### src/rtl/debouncer_multi.sv
// Multi-channel button/switch debouncer: per-channel synchroniser, bounce filter,
// and one-cycle press / release / long-press / auto-repeat strobes.
module debouncer_multi #(
  parameter int                  CHANNELS          = 4,
  parameter logic [CHANNELS-1:0] IDLE_LEVEL        = {CHANNELS{1'b1}},
  parameter int                  SYNC_STAGES       = 2,
  parameter int                  DEBOUNCE_CYCLES   = 1000,
  parameter int                  LONG_PRESS_CYCLES = 50000000,
  parameter int                  REPEAT_CYCLES     = 0
) (
  input  logic                clk,
  input  logic                rst_n,
  input  logic [CHANNELS-1:0] in,
  output logic [CHANNELS-1:0] pressed,
  output logic [CHANNELS-1:0] press,
  output logic [CHANNELS-1:0] release_evt,
  output logic [CHANNELS-1:0] long_press,
  output logic [CHANNELS-1:0] repeat_evt,
  output logic                any_press
);

  localparam int CW = $clog2(DEBOUNCE_CYCLES + 1);
  localparam int HW = $clog2(LONG_PRESS_CYCLES + 1);
  localparam int RW = (REPEAT_CYCLES > 0) ? $clog2(REPEAT_CYCLES + 1) : 1;

  localparam logic [CW-1:0] CNT_LAST  = CW'(DEBOUNCE_CYCLES - 1);
  localparam logic [HW-1:0] HOLD_MAX  = HW'(LONG_PRESS_CYCLES);
  localparam logic [HW-1:0] HOLD_LAST = HW'(LONG_PRESS_CYCLES - 1);
  localparam logic [RW-1:0] REP_LAST  = RW'((REPEAT_CYCLES > 0) ? REPEAT_CYCLES - 1 : 0);

  logic [CHANNELS-1:0] sync_r [SYNC_STAGES];
  logic [CHANNELS-1:0] active_s;
  logic                any_press_r;

  // Synchroniser chain, resting at the idle pad level
  always_ff @(posedge clk or negedge rst_n) begin
    if (!rst_n) begin
      for (int k = 0; k < SYNC_STAGES; k++) sync_r[k] <= IDLE_LEVEL;
    end else begin
      sync_r[0] <= in;
      for (int k = 1; k < SYNC_STAGES; k++) sync_r[k] <= sync_r[k-1];
    end
  end

  // Stable level is kept as "pressed" (stable ^ IDLE_LEVEL), so compare in that domain
  assign active_s = sync_r[SYNC_STAGES-1] ^ IDLE_LEVEL;

  for (genvar i = 0; i < CHANNELS; i++) begin : g_ch
    logic          pr_r, press_r, rel_r, long_r, rep_r;
    logic          pr_nx_s, press_nx_s, rel_nx_s, long_nx_s, rep_nx_s;
    logic [CW-1:0] cnt_r, cnt_nx_s;
    logic [HW-1:0] hold_r, hold_nx_s;
    logic [RW-1:0] rep_cnt_r, rep_cnt_nx_s;

    // Bounce filter and hold/repeat next-state
    always_comb begin
      pr_nx_s      = pr_r;
      cnt_nx_s     = cnt_r;
      hold_nx_s    = hold_r;
      rep_cnt_nx_s = rep_cnt_r;
      long_nx_s    = 1'b0;
      rep_nx_s     = 1'b0;

      if (active_s[i] == pr_r) begin
        cnt_nx_s = '0;
      end else if (cnt_r == CNT_LAST) begin
        pr_nx_s  = active_s[i];
        cnt_nx_s = '0;
      end else begin
        cnt_nx_s = cnt_r + CW'(1);
      end

      press_nx_s = pr_nx_s & ~pr_r;
      rel_nx_s   = ~pr_nx_s & pr_r;

      // Release (or idle) wins over any threshold that lands in the same cycle
      if (!pr_nx_s || !pr_r) begin
        hold_nx_s    = '0;
        rep_cnt_nx_s = '0;
      end else if (hold_r != HOLD_MAX) begin
        hold_nx_s    = hold_r + HW'(1);
        long_nx_s    = (hold_r == HOLD_LAST);
        rep_cnt_nx_s = '0;
      end else if (REPEAT_CYCLES > 0) begin
        if (rep_cnt_r == REP_LAST) begin
          rep_cnt_nx_s = '0;
          rep_nx_s     = 1'b1;
        end else begin
          rep_cnt_nx_s = rep_cnt_r + RW'(1);
        end
      end else begin
        rep_cnt_nx_s = '0;
      end
    end

    // Channel state and registered strobes
    always_ff @(posedge clk or negedge rst_n) begin
      if (!rst_n) begin
        pr_r      <= 1'b0;
        cnt_r     <= '0;
        hold_r    <= '0;
        rep_cnt_r <= '0;
        press_r   <= 1'b0;
        rel_r     <= 1'b0;
        long_r    <= 1'b0;
        rep_r     <= 1'b0;
      end else begin
        pr_r      <= pr_nx_s;
        cnt_r     <= cnt_nx_s;
        hold_r    <= hold_nx_s;
        rep_cnt_r <= rep_cnt_nx_s;
        press_r   <= press_nx_s;
        rel_r     <= rel_nx_s;
        long_r    <= long_nx_s;
        rep_r     <= rep_nx_s;
      end
    end

    assign pressed[i]     = pr_r;
    assign press[i]       = press_r;
    assign release_evt[i] = rel_r;
    assign long_press[i]  = long_r;
    assign repeat_evt[i]  = rep_r;
  end

  // Summary strobe trails the per-channel press strobes by one cycle
  always_ff @(posedge clk or negedge rst_n) begin
    if (!rst_n) begin
      any_press_r <= 1'b0;
    end else begin
      any_press_r <= |press;
    end
  end

  assign any_press = any_press_r;

endmodule

### config.mk
export PLATFORM = ihp-sg13g2
export DESIGN_NAME = debouncer_multi
export DESIGN_NICKNAME = d
export VERILOG_FILES = /design/src/rtl/debouncer_multi.sv
export SDC_FILE = /design/constraint.sdc
export NUM_CORES = 1
export LEC_CHECK = 0
export BUFFER_PORTS_ARGS = -buffer_cell sg13g2_buf_2
export CORE_ASPECT_RATIO = 0.8
export CORE_MARGIN = 20
export CORE_UTILIZATION = 50
export DETAILED_ROUTE_END_ITERATION = 6
export HOLD_SLACK_MARGIN = 0.06
export PLACE_DENSITY = 0.69
export SYNTH_ARGS = -nofsm -noshare
export SYNTH_HDL_FRONTEND = slang
export SYNTH_SLANG_ARGS = --single-unit
### constraint.sdc
create_clock -name clk -period 1.29 [get_ports clk]
set_input_delay 0.0645 -clock clk [delete_from_list [all_inputs] [get_ports clk]]
set_output_delay 0.0645 -clock clk [all_outputs]
set_load 0.01 [all_outputs]
==> results of run 1 <==
-- critical path, cell delays in order (launching register included) --
cell and delay [ns]:
dfrbpq_1 0.20, nand4_1 0.21, nor4_1 0.41, a21oi_1 0.15, mux2_1 0.13
-- repair_timing --
item                                    in CTS  in global routing
resized for setup                            0                  7
endpoints found under the setup margin       1                 32
setup buffers                                1                  1
pin swaps                                    1                  2
hold buffers                                 5                  0
endpoints found under the hold margin        8                  0
gates cloned                                 0                  0
-- layout make-up --
class	count	area, µm²	area share [%]
repair buffers	124	1080	6.14
multi-input cells	604	6370	36.3
clock buffers	49	1500	8.58
flip-flops and latches	169	8280	47.3
inverters	40	218	1.24
clock inverters	9	49.0	0.280
tie cells	4	29.0	0.166
-- sequential cells by signal, summed over array words and instances (netlist names) --
signal,cells
sync_r,8
g_ch.cnt_r,40
g_ch.hold_r,104
g_ch.pr_r,4
g_ch.press_r,4
g_ch.rel_r,4
g_ch.long_r,4
any_press,1
-- power by group through the flow --
stage	registers (W)	clock network [W]	logic [W]
after floorplan	0.00721	0	0.0000434
after global placement	0.00721	0	0.000140
after detailed placement	0.00722	0	0.000142
after CTS	0.00715	0.00546	0.000153
after global routing	0.00716	0.00570	0.000170
final	0.00716	0.00539	0.000150
-- kinds of logic (layout without fill, tap and decap cells) --
logic type	count (synthesis)	in the layout	share of synthesized area, %
other	1	4	0.0455
buffers and inverters	133	222	8.25
AOI/OAI and AO/OA	93	93	5.42
xor gates and xnor gates	91	91	8.28
and+or+nand+nor	414	414	25.4
DFF	169	169	51.9
muxes	6	6	0.682
-- layout by cell type (no fill, tap or decap), types with 2 or more instances in the layout --
cell / n
nor4_1: 19
o21ai_1: 43
nand2_1: 44
and3_1: 11
nor3_1: 31
a21o_1: 2
dlygate4sd3_1: 5
buf_16: 16
buf_1: 74
xor2_1: 45
xnor2_1: 46
a21oi_2: 2
inv_1: 49
nor4_2: 5
nand2b_1: 17
nand3b_1: 3
nand3_1: 42
nand4_1: 47
nor3_2: 3
tielo: 4
and4_1: 26
nor2b_1: 3
or4_1: 10
or2_1: 4
dfrbpq_2: 2
buf_8: 36
or3_1: 28
a21oi_1: 45
buf_2: 41
dfrbpq_1: 167
nor2_1: 95
mux2_1: 6
and2_1: 24
-- worst max-delay path by stage --
stage                      startpoint            endpoint  slack (ns)  cells past startpoint
CTS                 g_ch[1].hold_r[1]  g_ch[1].hold_r[20]        0.03                      6
floorplan           g_ch[2].hold_r[1]  g_ch[2].hold_r[16]        0.11                      8
global placement    g_ch[1].hold_r[0]  g_ch[1].hold_r[20]        0.04                      5
global route        g_ch[2].hold_r[8]  g_ch[2].hold_r[15]       0.004                      6
detailed placement  g_ch[1].hold_r[0]  g_ch[1].hold_r[20]        0.01                      5
finish               g_ch[3].cnt_r[6]  g_ch[3].hold_r[25]        0.07                      4
-- per-layer routing --
| layer | share of wire (%) | wire [µm] |
|---|---|---|
| Metal4 | 0.78 | 174 |
| Metal3 | 48 | 10600 |
| Metal2 | 51 | 11400 |
| Metal5 | 0.036 | 8 |
-- stage by stage --
step                setup WS, ns  utilization (%)  area [µm²]  instances  power, W
floorplan                  0.106                -       16000        910   0.00726
global placement          0.0425             51.4       15900        934   0.00736
CTS                       0.0262             56.7       17500        998    0.0128
global route             0.00352             56.8       17500        999    0.0130
detailed placement        0.0127             51.4       15900        934   0.00736
finish                    0.0694             56.8       17500        999    0.0127
==> impl_metrics.ini, run 1 <==
[status]
run_status = complete, but fails checks
violations = fanout limit

[die]
start_util_pct = 51.7
die_h_um = 200
tap_cells = 0
die_area_um2 = 47900
rows = 41
io_pins = 27
die_x_um = 240
core_um2 = 30900

[detailed_routing]
wl_per_cell_um = 22.2
ant_nets = 0
drt_iter0_markers = 215
dr.pass1.iters = 5
viasPerCell = 6.26
drt-total-wl_mm = 22.2
dr_total_vias = 6256
drc = 0

[synth]
synth.avg_cell_area_um2 = 17.6
synth_top_area_share_pct = 51.9
synthFlopType = dfrbpq_1
yosysWarnings = 1
ys_ff_latch = 169
synth_area_leaders = dfrbpq_1 52%, nor2_1 4.3%, xnor2_1 4.2%
synth_cells = 907
syn_area_um2 = 16000
netlist_top_cells_count = 169 x dfrbpq_1, 95 x nor2_1, 47 x nand4_1, 46 x xnor2_1
synth.distinct_cells = 34
ys_seq_area_share_pct = 51.9
synth_area_leader_cell = dfrbpq_1
yosysMostFrequentCell = dfrbpq_1

[timing]
worst_hold_slack_ns = 0.163
fin_crit_sh_pct = 94.6
drv_fanout = 1
maxSlewViolCount = 0
hold_viol = 0
clock_skew_ns = 0.00568
fmax_mhz = 819
setup_tns_ns = 0
relSlewSlack_pct = 83.5
fin_crit_ns = 1.22
max_slew.worst_pin.slew_ns = 0.413
setup_viol = 0
rsz0062_at_grt = false

[worst_setup_path]
path_max_fanout = 4
crit_type = flop to flop
required_ns = 1.54
cp.arrival_ns = 1.47
timing.rr.end = g_ch[3].hold_r[25]
end_kind = flop
reg2reg_setup_slack_ns = 0.07
reg2reg_depth = 4
cp-start-kind = flop
rr_startpoint = g_ch[3].cnt_r[6]

[global_route]
grt_max_degree = 17
metal3_usage_pct = 11.1
grt_pass1_vias = 6568
grt_antenna_before_repair = 0
grt_use_metal4_pct = 0
gr-usage-metal2_pct = 14.4
grt_usage_pct = 6.28
grt_pass1_wl_mm = 37.2
grt_overflow = 0
gr-max-usage-layer = Metal2

[clock_network]
insertion_delay_ns = 0.37
root_buffer = buf_8
cts_tree = built
cts_buffer_depth = 3
clk_pin_slew_worst_paths_ns = 0.03
cts.sinks = 169
cts_max_level = 5
cts_inserted_buffers = 49

[worst_hold_path]
holdCritPathClass = input pin to flop
hp-start = in[1]
hold_path_end = sync_r[5]
min_path_cells = 3

[placement]
hpwl_mm = 15.7
place.gp.congestion = 0.476
port_buffers = 22

[pwr]
p_comb_share_pct = 1.2
total_leakage_power_nw = 934
p_per_area_nw_per_um2 = 724
ir_drop_uv = 8710
pwr-share-clk_pct = 42.4
p_int_w = 0.0109
switchingPower_w = 0.00182
seq_power_share_pct = 56.4
switching_share_pct = 14.3

[finish]
drive_above_1_share_pct = 10.9
nets = 998
syn2layout_area_growth_pct = 9.82
fillers = 1611
num_antenna_cells = 0

[flow_run]
drv_cap = 0
No activity file was read; power rests on OpenSTA's default activity.
==> run 2: changes to the inputs <==
--- a/config.mk
+++ b/config.mk
@@ -5,7 +5,7 @@
 export SDC_FILE = /design/constraint.sdc
 export NUM_CORES = 1
 export LEC_CHECK = 0
-export BUFFER_PORTS_ARGS = -buffer_cell sg13g2_buf_2
+export BUFFER_PORTS_ARGS = -buffer_cell sg13g2_buf_4
 export CORE_ASPECT_RATIO = 0.8
 export CORE_MARGIN = 20
 export CORE_UTILIZATION = 50
==> run 2 against run 1 <==
- the flow still finishes with violations (fanout limit)
- hold slack better by 0.022 ns
- die area unchanged
- non-clock buffer count down 3
- worst setup slack worse by 0.0030 ns
- sequential share of layout area down 0.25 points
- final area up 0.49%
- critical path type unchanged
- critical endpoint is now g_ch[1].hold_r[22]
==> impl_metrics.ini, run 2 (synthesized netlist as in run 1, its figures left out) <==
[status]
run_status = complete, but fails checks
violations = fanout limit

[worst_setup_path]
required_ns = 1.53
crit_type = flop to flop
cp.arrival_ns = 1.46
path_max_fanout = 7
slowest_delay_ns = 0.23
cp-start-kind = flop
path_buf_inv = 2
end_kind = flop
cp_slowest_cell = dfrbpq_1
cp_top_family = simple AND/OR/NAND/NOR gates
crit_chain = nand4_1 > buf_2 > nor4_1 > buf_2 > nand4_1 > a21oi_1

[pwr]
p_per_area_nw_per_um2 = 723
total_leakage_power_nw = 937
power.total_w = 0.0127
ir_drop_uv = 13500

[timing]
maxSlewViolCount = 0
max_slew.worst_pin.slew_ns = 0.267
setup_slack_ns = 0.0663
drv_fanout = 1
fin_crit_ns = 1.22
relSlewSlack_pct = 89.3
setup_tns_ns = 0
clock_skew_ns = 0.0116
rsz0062_at_grt = true
fmax_mhz = 817
setup_viol = 0
hold_viol = 0
fin_crit_sh_pct = 94.9

[placement]
pre_cts_slack_ns = 0.0426
hpwl_mm = 16.5
place.gp.congestion = 0.475
port_buffers = 22

[detailed_routing]
wl_per_cell_um = 23.2
dr_total_vias = 6269
ant_nets = 0
drt_iter0_markers = 250
drc = 0
viasPerCell = 6.29
dr.pass1.iters = 4
drt-total-wl_mm = 23.1

[finish]
layout.cells.most_common_list = 169 x dfrbpq_1, 95 x nor2_1, 72 x buf_1
syn2layout_area_growth_pct = 10.4
final_util_pct = 57.0
nets = 995
largest-register = g_ch.hold_r
mostFrequentLayoutCell = dfrbpq_1
largest_reg_flops = 104
reg_top3 = g_ch.hold_r (104), g_ch.cnt_r (40), sync_r (8)
fillers = 1573
num_antenna_cells = 0
drive_above_1_share_pct = 10.6

[global_route]
grt_pass1_wl_mm = 38.1
grt_pass1_vias = 6511
grt_max_degree = 17
grt_antenna_before_repair = 0
grt_usage_pct = 6.47
grt_overflow = 0

[die]
io_pins = 27
die_x_um = 240
die_h_um = 200
start_util_pct = 51.7
tap_cells = 0
die_area_um2 = 47900
rows = 41
core_um2 = 30900

[clock_network]
cts_tree = built
insertion_delay_ns = 0.37
cts_max_level = 5
root_buffer = buf_8
cts.sinks = 169
clk_pin_slew_worst_paths_ns = 0.03
cts_buffer_depth = 3
cts_inserted_buffers = 49

[worst_hold_path]
holdCritPathClass = input pin to flop

[flow_run]
drv_cap = 0
[run 2: layout make-up]
| cell class | count | area [µm²] | share of cell area (%) |
|---|---|---|---|
| Multi-Input combinational cell | 604 | 6360 | 36.1 |
| Inverter | 40 | 218 | 1.24 |
| Sequential cell | 169 | 8280 | 47.0 |
| Clock buffer | 49 | 1500 | 8.54 |
| Tie cell | 4 | 29.0 | 0.165 |
| Clock inverter | 9 | 49.0 | 0.278 |
| Timing Repair Buffer | 121 | 1170 | 6.67 |
[run 2: what timing repair did]
item / 4_1_cts / 5_1_grt
endpoints found under the setup margin: 0 / 30
hold buffers: 5 / 0
hold endpoints to repair: 13 / 0
setup buffers: 0 / 2
resized for setup: 0 / 4
[run 2: through the flow]
| step | cell area [µm²] | cells | hold WS (ns) |
|---|---|---|---|
| after global placement | 16000 | 931 | 0.184 |
| after detailed placement | 16000 | 931 | 0.186 |
| after CTS | 17600 | 994 | 0.166 |
| final | 17600 | 996 | 0.185 |
| after global routing | 17600 | 996 | 0.152 |
| after floorplan | 16000 | 910 | 0.115 |
[run 2: per-layer routing]
layer   global-route usage (%)  wire length (µm)
Metal4                       0               134
Metal5                       0                 0
Metal3                    11.1             10800
Metal2                    15.2             12200
[run 2: worst register-to-register path: stages, from the launching register on]
cell and delay [ns]:
dfrbpq_1 0.23, nand4_1 0.12, buf_2 0.12, nor4_1 0.21, buf_2 0.18, nand4_1 0.14
a21oi_1 0.09
[run 2: worst paths after layout]
check | end | slack [ns] | startpoint | cells after the start
worst max-delay path | g_ch[1].hold_r[22] | 0.07 | g_ch[1].hold_r[1] | 6
min in group asynchronous | g_ch[1].hold_r[21] | 0.41 | rst_n | 3
worst max register to register | g_ch[1].hold_r[22] | 0.07 | g_ch[1].hold_r[1] | 6
max in group asynchronous | g_ch[2].hold_r[5] | 0.56 | rst_n | 4
worst min-delay path | sync_r[4] | 0.18 | in[0] | 3
worst min register to register | sync_r[0] | 0.19 | sync_r[4] | 0
[run 2: power by group]
| group | total (W) | internal (W) | switching, W |
|---|---|---|---|
| logic | 0.000155 | 0.0000541 | 0.000101 |
| registers | 0.00716 | 0.00713 | 0.0000249 |
| clock network | 0.00541 | 0.00370 | 0.00172 |
==> run 3: changes to the inputs <==
--- a/config.mk
+++ b/config.mk
@@ -5,6 +5,7 @@
 export SDC_FILE = /design/constraint.sdc
 export NUM_CORES = 1
 export LEC_CHECK = 0
+export ABC_AREA = 1
 export BUFFER_PORTS_ARGS = -buffer_cell sg13g2_buf_4
 export CORE_ASPECT_RATIO = 0.8
 export CORE_MARGIN = 20
==> run 3 against run 2 <==
- the run ends with fanout limit, setup timing unresolved
- worst setup slack lost 0.14 ns
- largest cell class unchanged
- maximum frequency shrank 10%
- global-route usage grew 0.38 points
- combinational power is essentially flat
- critical endpoint is now g_ch[0].hold_r[7]
==> impl_metrics.ini, run 3 <==
[finish]
layout.cells.most_common_list = 167 x buf_1, 149 x dfrbpq_1, 139 x inv_1
reg_top3 = g_ch.hold_r (104), g_ch.cnt_r (40), sync_r (8)
final_util_pct = 65.6
drive_above_1_share_pct = 24.2
nets = 1182
largest_reg_flops = 104
stdcell_count = 1183
num_antenna_cells = 0
syn2layout_area_growth_pct = 27.2
mostFrequentLayoutCell = buf_1
largest-register = g_ch.hold_r

[clock_network]
cts_buffer_depth = 3
insertion_delay_ns = 0.37
cts.sinks = 169
root_buffer = buf_8
cts_max_level = 5
clk_pin_slew_worst_paths_ns = 0.03
cts_inserted_buffers = 49
cts_tree = built

[timing]
hold_viol = 0
drv_fanout = 1
relSlewSlack_pct = 88.3
fin_crit_ns = 1.36
rsz0062_at_grt = true
setup_slack_ns = -0.0713
max_slew.worst_pin.slew_ns = 0.294
setup_viol = 26
fin_crit_sh_pct = 106
clock_skew_ns = 0.00831
fmax_mhz = 735
maxSlewViolCount = 0

[synth]
syn_area_um2 = 14400
synth.avg_cell_area_um2 = 15.6
synth_area_leader_cell = dfrbpq_1
synth_top_area_share_pct = 57.5
ys_seq_area_share_pct = 57.5
synth_area_leaders = dfrbpq_1 58%, nor2_1 7.3%, nor3_1 6.9%
yosysMostFrequentCell = dfrbpq_1
netlist_top_cells_count = 169 x dfrbpq_1, 146 x inv_1, 144 x nor2_1, 111 x nand2_1, 109 x nor3_1
synth.distinct_cells = 32
ys_ff_latch = 169
synth_cells = 922
synthFlopType = dfrbpq_1
yosysWarnings = 1

[detailed_routing]
wl_per_cell_um = 19.8
drt-total-wl_mm = 23.5
dr_total_vias = 6634
dr.pass1.iters = 4
ant_nets = 0
drt_iter0_markers = 303
drc = 0
viasPerCell = 5.61

[worst_hold_path]
holdCritPathClass = input pin to flop

[worst_setup_path]
path_common_cell = buf_1
path_buf_inv = 12
cp_top_family = buffers and inverters
cp_slowest_cell = dfrbpq_1
cp-start-kind = flop
cp.arrival_ns = 1.60
slowest_delay_ns = 0.18
required_ns = 1.53
crit_chain = inv_1 > nor2_2 > nand3_1 > buf_4 > buf_1 > buf_1 > buf_1 > buf_1 > buf_1 > buf_1 > buf_1 > buf_1 > buf_1 > inv_2 > nor2_2 > nor3_2
path_max_fanout = 5
crit_type = flop to flop
end_kind = flop

[die]
die_x_um = 230
core_um2 = 27900
die_area_um2 = 44000
start_util_pct = 51.6
io_pins = 27
rows = 39
die_h_um = 192
tap_cells = 0

[placement]
port_buffers = 22
place.gp.congestion = 0.473
hpwl_mm = 15.5
place_inst = 1044

[status]
violations = fanout limit, setup timing
run_status = complete, but fails checks

[global_route]
grt_overflow = 0
grt_use_metal4_pct = 0.0400
grt_pass1_vias = 6560
grt_antenna_before_repair = 0
metal3_usage_pct = 11.7
grt_max_degree = 17
gr-usage-metal2_pct = 16.0
gr-max-usage-layer = Metal2
grt_pass1_wl_mm = 36.6
grt_usage_pct = 6.85

[flow_run]
drv_cap = 0

[pwr]
total_leakage_power_nw = 713
p_per_area_nw_per_um2 = 693
ir_drop_uv = 10300
-- run 3: cell count changes after synthesis, moves of 20 or more --
cell / before / now
nand2_1: 44 / 111
nor3_1: 31 / 109
inv_1: 40 / 146
xor2_1: 45 / 0
a21oi_1: 45 / 25
or3_1: 28 / 0
xnor2_1: 46 / 7
nor2_1: 95 / 144
o21ai_1: 43 / 23
nand4_1: 47 / 12
and4_1: 26 / 1
buf_4: 23 / 2
-- run 3: cell type report --
| type | count | area (µm²) |
|---|---|---|
| clock inverters | 9 | 49.0 |
| inverters | 150 | 853 |
| repair buffers | 229 | 1990 |
| clock buffers | 49 | 1500 |
| flip-flops and latches | 169 | 8320 |
| multi-input cells | 573 | 5560 |
| tie cells | 4 | 29.0 |
| fillers | 1349 | 9580 |
-- run 3: path summary, 6_finish.rpt --
path / start / endpoint / slack (ns) / cells past startpoint
worst max register to register: g_ch[0].hold_r[4] / g_ch[0].hold_r[7] / -0.07 / 16
max in group asynchronous: rst_n / g_ch[0].hold_r[23] / 0.51 / 5
worst min register to register: sync_r[7] / sync_r[3] / 0.19 / 0
min in group asynchronous: rst_n / g_ch[0].hold_r[11] / 0.37 / 3
worst min-delay path: in[2] / sync_r[6] / 0.18 / 3
worst max-delay path: g_ch[0].hold_r[4] / g_ch[0].hold_r[7] / -0.07 / 16
-- run 3: repair_timing --
item,4_1_cts,5_1_grt
pin swaps,5,62
endpoints found under the hold margin,14,0
hold buffers,5,0
setup buffers,18,68
endpoints found under the setup margin,13,114
resized for setup,5,154
-- run 3: cells by family after synthesis --
| group | after synthesis | synth area share, % |
|---|---|---|
| AND/OR/NAND/NOR | 516 | 31.2 |
| buffers and inverters | 179 | 7.31 |
| flip-flops | 169 | 57.5 |
| AO/OA/AOI/OAI | 50 | 3.23 |
| XOR/XNOR | 7 | 0.706 |
| other | 1 | 0.0504 |
-- run 3: worst min-delay path, cell delays in order --
cell and delay, ns:
dlygate4sd3_1 0.35, buf_4 0.08, inv_1 0.03
-- run 3: per-layer routing --
layer | vias to the layer above | routed length [µm]
Metal1 | 3594 | -
Metal2 | 2922 | 12800
Metal3 | 118 | 10100
Metal4 | 0 | 584
Metal5 | - | 0
-- run 3: metrics by stage --
stage               hold slack, ns  power, W  area, µm²  worst slack (ns)  TNS (ns)
finish                       0.182    0.0127      18300           -0.0713    -0.738
global route                 0.159    0.0130      18300            -0.189     -5.31
CTS                          0.152    0.0127      17300           -0.0105   -0.0105
detailed placement           0.184   0.00734      15500           -0.0127   -0.0149
global placement             0.184   0.00734      15500            0.0251         0
floorplan                    0.115   0.00723      14400            0.0149         0
-- run 3: power by group --
group	internal [W]	total, W	switching, W
Sequential	0.00713	0.00714	0.0000143
Clock	0.00370	0.00538	0.00169
Combinational	0.0000502	0.000153	0.000103
